--- config.mk ---
export PLATFORM = asap7
export DESIGN_NAME = pwm_bank
export DESIGN_NICKNAME = d
export VERILOG_FILES = /design/src/rtl/pwm_bank.sv
export SDC_FILE = /design/constraint.sdc
export NUM_CORES = 1
export LEC_CHECK = 0
export ABC_AREA = 1
export BUFFER_PORTS_ARGS = -buffer_cell BUFx3_ASAP7_75t_R
export CAP_MARGIN = 20
export CELL_PAD_IN_SITES_DETAIL_PLACEMENT = 0
export CELL_PAD_IN_SITES_GLOBAL_PLACEMENT = 1
export CORE_MARGIN = 1.5
export CORE_UTILIZATION = 55
export CORNER = TC
export CTS_CLUSTER_SIZE = 24
export DETAILED_ROUTE_END_ITERATION = 8
export HOLD_SLACK_MARGIN = 6.0
export PLACE_DENSITY_LB_ADDON = 0.1
export SETUP_SLACK_MARGIN = 15.0
export SYNTH_ARGS = -nofsm -noshare
export SYNTH_HDL_FRONTEND = slang
export SYNTH_SLANG_ARGS = --single-unit
export TNS_END_PERCENT = 1
--- constraint.sdc ---
# times in ps, capacitances in fF
create_clock -name CLK -period 4400 [get_ports CLK]
set_clock_uncertainty 5 [all_clocks]
set_input_delay 880 -clock CLK [delete_from_list [all_inputs] [get_ports CLK]]
set_output_delay 880 -clock CLK [all_outputs]
set_load 0.5 [all_outputs]
--- src/rtl/pwm_bank.sv ---
// Multi-channel PWM bank with a shared period counter and double-buffered rise/fall
// compare values that commit to every channel at once on the period boundary.
module pwm_bank #(
   parameter int WIDTH   = 13,
   parameter int NUM_CH  = 8,
   parameter int CH_BITS = (NUM_CH > 1) ? $clog2(NUM_CH) : 1
) (
   input  logic                CLK,
   input  logic                RST,
   input  logic [WIDTH-1:0]    CYCLE,
   input  logic                SYNC,
   input  logic [NUM_CH-1:0]   ENABLE,
   input  logic                WR_EN,
   input  logic [CH_BITS-1:0]  WR_CH,
   input  logic [WIDTH-1:0]    WR_RISE,
   input  logic [WIDTH-1:0]    WR_FALL,
   output logic [WIDTH-1:0]    TIME_CNT,
   output logic                UPDATED,
   output logic [NUM_CH-1:0]   PWM_OUT
);

   localparam logic [CH_BITS:0] NUM_CH_W = (CH_BITS + 1)'(NUM_CH);

   logic [WIDTH-1:0]  t_q;
   logic [WIDTH-1:0]  cycle_last;
   logic              cycle_short;
   logic              boundary;
   logic              wr_valid;
   logic              pending_q;
   logic              commit;
   logic [NUM_CH-1:0] on;

   logic [WIDTH-1:0]  shadow_rise [NUM_CH];
   logic [WIDTH-1:0]  shadow_fall [NUM_CH];
   logic [WIDTH-1:0]  active_rise [NUM_CH];
   logic [WIDTH-1:0]  active_fall [NUM_CH];

   // cycle_last wraps when CYCLE is 0; cycle_short masks that case out.
   assign cycle_short = (CYCLE <= WIDTH'(1));
   assign cycle_last  = CYCLE - WIDTH'(1);
   assign boundary    = SYNC | cycle_short | (t_q >= cycle_last);
   assign wr_valid    = WR_EN & ({1'b0, WR_CH} < NUM_CH_W);
   assign commit      = boundary & pending_q;
   assign TIME_CNT    = t_q;

   // NOTE: sequential state uses non-blocking assignments so every flop samples
   // pre-edge values; blocking here would make ordering between blocks matter.
   always_ff @(posedge CLK or posedge RST) begin
      if (RST) begin
         t_q <= '0;
      end else if (boundary) begin
         t_q <= '0;
      end else begin
         t_q <= t_q + WIDTH'(1);
      end
   end

   // NOTE: the register-file arrays are reset explicitly because a reset must
   // leave every channel silent with nothing waiting to commit.
   always_ff @(posedge CLK or posedge RST) begin
      if (RST) begin
         for (int i = 0; i < NUM_CH; i++) begin
            shadow_rise[i] <= '0;
            shadow_fall[i] <= '0;
         end
      end else if (wr_valid) begin
         shadow_rise[WR_CH] <= WR_RISE;
         shadow_fall[WR_CH] <= WR_FALL;
      end
   end

   // The commit reads shadow before any same-cycle write lands, so a write on the
   // boundary waits for the next one; setting pending wins over clearing it.
   always_ff @(posedge CLK or posedge RST) begin
      if (RST) begin
         for (int i = 0; i < NUM_CH; i++) begin
            active_rise[i] <= '0;
            active_fall[i] <= '0;
         end
         pending_q <= 1'b0;
         UPDATED   <= 1'b0;
      end else begin
         if (commit) begin
            for (int i = 0; i < NUM_CH; i++) begin
               active_rise[i] <= shadow_rise[i];
               active_fall[i] <= shadow_fall[i];
            end
         end
         if (wr_valid) begin
            pending_q <= 1'b1;
         end else if (commit) begin
            pending_q <= 1'b0;
         end
         UPDATED <= commit;
      end
   end

   // NOTE: the default assignment before the loop keeps this purely combinational;
   // R == F falls through and stays off without needing its own branch.
   always_comb begin
      on = '0;
      for (int i = 0; i < NUM_CH; i++) begin
         if (active_rise[i] < active_fall[i]) begin
            on[i] = (active_rise[i] <= t_q) && (t_q < active_fall[i]);
         end else if (active_rise[i] > active_fall[i]) begin
            on[i] = (t_q < active_fall[i]) || (active_rise[i] <= t_q);
         end
      end
   end

   always_ff @(posedge CLK or posedge RST) begin
      if (RST) begin
         PWM_OUT <= '0;
      end else begin
         PWM_OUT <= on & ENABLE;
      end
   end

endmodule

==> metrics.cfg, run 1 <==
[run_status]
status=finished clean

[power]
clockPowerShare_pct=23.5
power_switching_w=0.000151
ir_drop_mv=0.405
p_int_w=0.000239
powerDensity_nw_per_um2=845
p_total_w=0.000390
switching_share_pct=38.6
power_leakage_nw=294
seq_power_share_pct=38.0
power_frac_comb_pct=38.5

[flow_run]
max_cap_viol_count=0

[synth]
yosysWarningCount=1
yosysTopAreaCell=DFFASRHQNx1
synthesis.area_sq_um=425
synth_top_area_share_pct=39.1
syn_avg_cell_area_sq_um=0.129
synthCells=3291
synthArstFlopShare_pct=100
seq_area_frac_synth_pct=39.1
ys_ff_latch=439
synthFlopType=DFFASRHQNx1
synthTopCellsByArea=DFFASRHQNx1 39%, NAND2x1 12%, NOR2x1 8.0%, NAND2x2 7.0%, INVx1 6.1%
yosysUniqueCellTypes=37

[grt]
track_usage_pct=12.4
m3_usage_pct=25.5
busiest_layer=M2
grt_pass1_vias=25700
use_m2_pct=31.7
grt.m4_usage_pct=1.84
grt-ovfl-total=0
grt_max_degree=141
grt_pass1_wl_um=14900

[floorplan]
die_w_um=30.8
die-area_sq_um=949
die_h_um=30.8
initial_core_util_pct=55.7
pin_count=76
num_rows=102
core_area_sq_um=764

[worst_setup_path]
cp-start-kind=primary input
path_max_fanout=107
cp-startpoint=CYCLE[3]
rr_startpoint=TIME_CNT[2]
critical_path.cell_chain=BUFx3 -> NOR2x1 -> NAND2x2 -> NOR2x2 -> AOI21x1 -> NOR2x1 -> XOR2x2 -> NOR2x1 -> NAND2x1 -> NOR2x1 -> NOR2x1 -> AOI21x1 -> BUFx3 -> BUFx10 -> BUFx6f -> NAND2x1 -> NAND2x2
crit_required_ps=4470
cp_top_family=buffers and inverters
cp_common_cell=NOR2x1
cp-end-kind=flip-flop
worstSetupPathType=in -> reg
worst-path-buf-inv=4
slowest_stage=BUFx10
arrival_ps=1566
slowest_delay_ps=90

[clock_network]
numCtsBuffers=26
cts_max_level=1
cts_num_sinks=439
clock_latency_ps=105
cts_hold_buf=0
cts_resized=0
cts_setup_buffers=0
root_buffer=BUFx8
cts_max_path_buffers=3
cts_tree=built
clkTransAtPathRegs_ps=18

[placement]
dp.cells=3957
finalWeightedCongestion=0.590
hpwl_um=6860
portBuffers=75

[timing]
slew_headroom_pct=3.47
tns_ps=0
drv_slew=0
clock.fmax_mhz=669
setup_viol=0
hold_viol=0
tightest_slew_ps=309
finalCritPeriodShare_pct=34.0
min_period_ps=1496
rsz0062_at_grt=no

[routing]
drc=0
drt_wl_total_um=9990
num_vias=29100
firstDrtPassIters=4
drt_iter0_markers=719
wl_per_cell_um=2.49
vias_per_cell=7.27
ant_nets=0

[min_path]
min_from=shadow_fall[37]
worstHoldPathType=reg -> reg

[final_layout]
finalNonFillerCells=4006
antenna_cells=0
syn2layout_area_growth_pct=8.44
drive_gt1_share_pct=15.9
layout.nets=3785

## area by class of cell
class	instances	area, sq um
sequential	439	166
timing repair buffer	120	11.9
clock buffer	36	9.54
tie	439	19.2
tap	256	7.46
fill	4264	303
inverter	590	25.9
clock inverter	11	1.34
multi-input combinational	2115	220
## power by group through the flow
stage	combinational, W	clock, W	sequential, W
2_1_floorplan	0.000133	0	0.000149
3_3_place_gp	0.000147	0	0.000150
3_5_place_dp	0.000149	0	0.000150
4_1_cts	0.000149	0.0000922	0.000148
5_1_grt	0.000157	0.0000955	0.000149
6_report	0.000150	0.0000917	0.000148
## Yosys cell counts (6+ instances only)
master       number
NAND2x1         605
INVx1           590
DFFASRHQNx1     439
NOR2x1          390
AO21x1          272
NAND2x2         203
BUFx2           111
AOI22x1          60
AND3x1           57
AOI21x1          57
AO22x1           54
XNOR2x2          53
OR3x1            51
OAI21x1          50
OA21x2           43
AND2x2           31
MAJx2            29
OA211x2          29
XOR2x2           28
BUFx3            18
NAND3x1          17
AND4x1           15
BUFx12f          12
NOR3x1           11
AO221x1          10
OR4x1            10
AND5x1            9
AOI211x1          8
NOR2x2            6
## tightest hold or removal path, cell delays in order (launching register included)
cell         delay, ps
DFFASRHQNx1         52
INVx1               12
NAND2x1             16
NAND2x2              8
## worst paths after layout
kind,depth (start not counted),slack [ps],endpoint
setup / recovery,17,2904,active_fall[88]
hold / removal,3,57,active_fall[37]
setup reg to reg,15,3601,active_fall[88]
hold reg to reg,3,57,active_fall[37]
max in group asynchronous,5,3302,active_fall[13]
min in group asynchronous,2,786,PWM_OUT[3]
## cells in the final DEF, fill, tap and decap left out, drive strengths merged, types with 29 or more instances in the layout
cell type	instances
NAND2	808
INV	600
DFFASRHQN	439
TIEHI	439
NOR2	396
AO21	272
BUF	156
AOI22	60
AND3	57
AOI21	57
AO22	54
XNOR2	53
OR3	51
OAI21	50
OA21	43
AND2	31
OA211	29
MAJ	29
## state kept, by name, indices dropped and copies added, names as in the netlist
register and cells:
shadow_rise 104, active_rise 104, active_fall 104, TIME_CNT 13, pending_q 1, PWM_OUT 8
UPDATED 1, shadow_fall 104
## cells by family after synthesis
| kind of cell | after synthesis | share of synthesized area, % |
|---|---|---|
| other cells | 1 | 0.0103 |
| compound gates | 594 | 15.2 |
| buf+inv | 736 | 9.25 |
| xor+xnor | 81 | 3.05 |
| flops | 439 | 39.1 |
| fa+ha+maj | 29 | 0.895 |
| simple gates | 1411 | 32.5 |
## metal layers
| layer | up-vias | routed length (um) |
|---|---|---|
| M7 | - | 0 |
| M1 | 10600 | - |
| M6 | 0 | 0 |
| M5 | 0 | 122 |
| M4 | 108 | 1230 |
| M2 | 16600 | 3720 |
| M3 | 1763 | 4920 |
## through the flow
stage               hold slack (ps)  instance area [sq um]  utilization, %  setup slack [ps]
floorplan                      63.8                    445               -              2291
finish                         56.8                    461            60.3              2904
global placement               65.2                    450            58.8              2851
global route                   59.3                    461            60.3              2902
CTS                            57.1                    460            60.2              2953
detailed placement             64.9                    450            58.8              2848
No activity file was read; power rests on OpenSTA's default activity.
==> run 2, diff against run 1 <==
Settings changed: CORE_UTILIZATION 55 to 51.
Clock period 4400 ps to 1424 ps, I/O delays scaled along.
==> run 2 against run 1 <==
Net effect: sequential power grew to 3.1 times the previous value; first-iteration DRC count shrank 14%; global-route usage shrank 0.68 points; non-clock buffer count is the same; via count shrank 0.47%; wire length is essentially flat; flip-flop and latch count is the same; critical path depth shrank 2; clock power grew to 3.1 times the previous value; final cell count grew 0.25%; register-to-register slack lost 2900 ps.
==> metrics.cfg, run 2 (synthesis gave the netlist of run 1 again) <==
[final_layout]
layout_commonest_cell=NAND2x1
finalNonFillerCells=4016
syn2layout_area_growth_pct=8.36
most-common-layout-cells=605 x NAND2x1, 589 x INVx1, 439 x DFFASRHQNx1, 439 x TIEHIx1, 390 x NOR2x1
layout.nets=3785
fin_util_pct=55.9
antenna_cells=0
drive_gt1_share_pct=15.9

[placement]
dp.cells=3968
finalWeightedCongestion=0.606
portBuffers=75
hpwl_um=7130

[timing]
finalCritPeriodShare_pct=55.7
setup_viol=0
tightest_slew_ps=300
hold_viol=0
tns_ps=0
clock.fmax_mhz=1260
slew_headroom_pct=6.29
drv_slew=0
rsz0062_at_grt=no
min_period_ps=793

[flow_run]
max_cap_viol_count=0

[run_status]
status=finished clean

[worst_setup_path]
ff2ff_setup_slack_ps=714
crit_required_ps=1493
r2r_end=active_fall[64]
cp-endpoint=active_fall[64]
slowest_stage=BUFx6f
slowest_delay_ps=101
path_max_fanout=56
cp-start-kind=primary input
cp-end-kind=flip-flop
arrival_ps=863
rr_startpoint=TIME_CNT[9]
critical_path.cell_chain=BUFx3 -> NOR2x1 -> NAND2x2 -> NOR2x2 -> AOI21x1 -> NOR2x1 -> XOR2x2 -> NOR2x1 -> NAND2x1 -> NOR3x1 -> OAI21x1 -> BUFx6f -> BUFx6f -> NAND2x1 -> NAND2x2
worstSetupPathType=in -> reg
reg2reg_depth=13
cp_common_cell=NOR2x1
cp-startpoint=CYCLE[3]

[routing]
num_vias=29000
firstDrtPassIters=4
wl_per_cell_um=2.49
drt_wl_total_um=9980
ant_nets=0
drt_iter0_markers=621
drc=0
vias_per_cell=7.22

[floorplan]
die_h_um=31.9
initial_core_util_pct=51.5
pin_count=76
core_area_sq_um=825
die_w_um=31.9
die-area_sq_um=1020
num_rows=106

[grt]
grt_pass1_wl_um=14900
track_usage_pct=11.7
grt_max_degree=113
grt-ovfl-total=0
grt_pass1_vias=25700

[clock_network]
cts_tree=built
cts_hold_buf=0
clkTransAtPathRegs_ps=19
numCtsBuffers=26
clock_latency_ps=99
root_buffer=BUFx8
cts_num_sinks=439
cts_max_path_buffers=3
cts_max_level=1
cts_resized=0
cts_setup_buffers=0

[power]
ir_drop_mv=1.59
power_leakage_nw=293
powerDensity_nw_per_um2=2630

[min_path]
worstHoldPathType=reg -> reg

[run 2: changes by cell type in the layout (fill, tap and decap cells not counted), sizes merged]
cell | before | now
BUF | 156 | 158
INV | 600 | 598
[run 2: critical path: cells and delay by family]
kind	cells	cell delay [ps]
buf+inv	3	192
compound gates	2	86
xor+xnor	1	38
simple gates	9	212
[run 2: area by class of cell]
class	count	area, sq um
Inverter	590	25.9
Multi-Input combinational cell	2115	220
Tie cell	439	19.2
Clock inverter	9	0.977
Timing Repair Buffer	120	11.2
Tap cell	266	7.76
Clock buffer	38	9.93
Fill cell	4576	364
Sequential cell	439	166
[run 2: how the worst min path moves through the flow]
stage	from	cells after the start	slack, ps	endpoint
after floorplan	shadow_rise[10]	3	64	active_rise[10]
after global placement	shadow_rise[64]	3	66	active_rise[64]
after detailed placement	shadow_rise[54]	3	66	active_rise[54]
after CTS	shadow_rise[84]	3	59	active_rise[84]
after global routing	shadow_rise[34]	3	63	active_rise[34]
final	shadow_rise[84]	3	58	active_rise[84]
[run 2: metrics by stage]
stage                     worst slack (ps)  hold slack, ps  cell area (sq um)  total power (W)
after floorplan                        530            63.8                445         0.000869
after global placement                 543            65.6                450         0.000925
after detailed placement               533            66.2                450         0.000929
after CTS                              641            59.1                461          0.00121
after global routing                   610            63.3                461          0.00125
final                                  631            58.5                461          0.00121
[run 2: routing by layer]
| metal | wire [um] | GRT usage (%) | part of all wire (%) |
|---|---|---|---|
| M2 | 3990 | 30.6 | 40 |
| M3 | 4620 | 22.5 | 46 |
| M4 | 1250 | 3.16 | 13 |
| M5 | 110 | 1.04 | 1.1 |
| M6 | 3 | 0 | 0.030 |
| M7 | 0 | 0 | 0 |
[run 2: report_power, final]
group,internal [W],leakage [nW],switching [W]
clock network,0.000148,16.2,0.000136
registers,0.000394,74.0,0.0000634
logic,0.000199,203,0.000270
==> run 3, diff against run 2 <==
Settings changed: CORE_UTILIZATION 51 to 46.
Clock period 1424 ps to 710 ps, I/O delays scaled along.
==> run 3 against run 2 <==
Net effect: worst setup slack lost 450 ps; count of clock-buffer cells in the layout shrank 1; power grew 99%; final cell count grew 0.75%; first-iteration DRC count grew 0.97%; sequential power grew 100%; non-clock buffer count grew 13; register-to-register slack lost 530 ps; highest routed layer is now M5.
==> metrics.cfg, run 3 (synthesis gave the netlist of run 1 again) <==
[clock_network]
clock_latency_ps=100
cts_tree=built
numCtsBuffers=27
cts_max_level=1
cts_setup_buffers=0
root_buffer=BUFx8
cts_max_path_buffers=3
cts_resized=0
cts_num_sinks=439
clkTransAtPathRegs_ps=18
cts_hold_buf=0

[flow_run]
max_cap_viol_count=0

[power]
powerDensity_nw_per_um2=5220
ir_drop_mv=2.44
power_leakage_nw=296

[worst_setup_path]
slowest_stage=INVx1
slowest_delay_ps=109
arrival_ps=380
cp-end-kind=output port
path_max_fanout=21
critical_path.cell_chain=BUFx3 -> INVx1 -> BUFx3
worstSetupPathType=reg -> out
cp_common_cell=BUFx3
crit_required_ps=563
worst-path-buf-inv=3
cp-start-kind=flip-flop
cp_top_family=buffers and inverters

[floorplan]
initial_core_util_pct=46.4
num_rows=112
die_w_um=33.4
core_area_sq_um=918
die_h_um=33.4
die-area_sq_um=1120
pin_count=76

[final_layout]
antenna_cells=0
layout.nets=3799
drive_gt1_share_pct=16.2
layout_commonest_cell=NAND2x1
most-common-layout-cells=605 x NAND2x1, 589 x INVx1, 439 x DFFASRHQNx1, 439 x TIEHIx1, 390 x NOR2x1
syn2layout_area_growth_pct=8.91

[routing]
vias_per_cell=7.16
drt_iter0_markers=627
num_vias=29000
wl_per_cell_um=2.61
firstDrtPassIters=4
drt_wl_total_um=10500
ant_nets=0
drc=0

[timing]
drv_slew=0
setup_viol=0
rsz0062_at_grt=no
tightest_slew_ps=229
hold_viol=0
min_period_ps=527
tns_ps=0
hold_ws_ps=48.3
slew_headroom_pct=28.5
finalCritPeriodShare_pct=74.3
clock.fmax_mhz=1900

[grt]
grt_pass1_wl_um=15500
grt-ovfl-total=0
grt_pass1_vias=26000
grt_max_degree=102
track_usage_pct=11.2

[run_status]
status=finished clean

[placement]
portBuffers=75
finalWeightedCongestion=0.570
hpwl_um=7350

[min_path]
worstHoldPathType=in -> async

[run 3: cell count changes in the layout (fill, tap and decap cells not counted), sizes merged]
cell,delta
INV,+3
BUF,+12
[run 3: report_power, final]
| part | switching [W] | total, W | internal (W) |
|---|---|---|---|
| clock | 0.000280 | 0.000566 | 0.000285 |
| sequential | 0.000127 | 0.000918 | 0.000791 |
| combinational | 0.000532 | 0.000933 | 0.000400 |
| total | 0.000939 | 0.00242 | 0.00148 |
[run 3: metal layers]
metal	GRT usage, %	routed length, um	vias to the layer above
M1	-	-	10700
M2	27.1	4120	16800
M3	24.0	5350	1440
M4	1.85	936	112
M5	1.20	147	0
M6	0	0	0
M7	0	0	-
[run 3: worst reg2reg max path: cells and delay by family, from the launching register on]
kind            cells  stage delay [ps]
compound gates      1               29
simple gates        5              100
xor+xnor            1               55
flops               1               55
buf+inv             5              253
[run 3: layout make-up]
cell class	instances	area (sq um)
Fill cell	4970	454
Multi-Input combinational cell	2115	220
Sequential cell	439	166
Inverter	590	26.0
Tie cell	439	19.2
Timing Repair Buffer	133	13.2
Clock buffer	37	9.42
Tap cell	281	8.19
Clock inverter	12	1.40
[run 3: path summary, 6_finish.rpt]
check	start	end	slack [ps]	cells past startpoint
max reg2reg	TIME_CNT[7]	active_fall[8]	187	12
min	RST	shadow_rise[19]	48	2
max	TIME_CNT[0]	TIME_CNT[0]	183	3
min reg2reg	shadow_rise[9]	active_rise[9]	58	3
max in group asynchronous	RST	active_fall[78]	467	3
min in group CLK	ENABLE[6]	PWM_OUT[6]	52	3
[run 3: stage by stage]
stage               util, %  worst slack (ps)  instance area (sq um)  cells  power, W
floorplan                 -               165                    445   3729   0.00174
global placement       49.3               106                    453   3997   0.00185
detailed placement     49.3               109                    453   3997   0.00186
CTS                    50.5               181                    463   4046   0.00242
global route           50.5               167                    463   4046   0.00250
finish                 50.5               183                    463   4046   0.00242
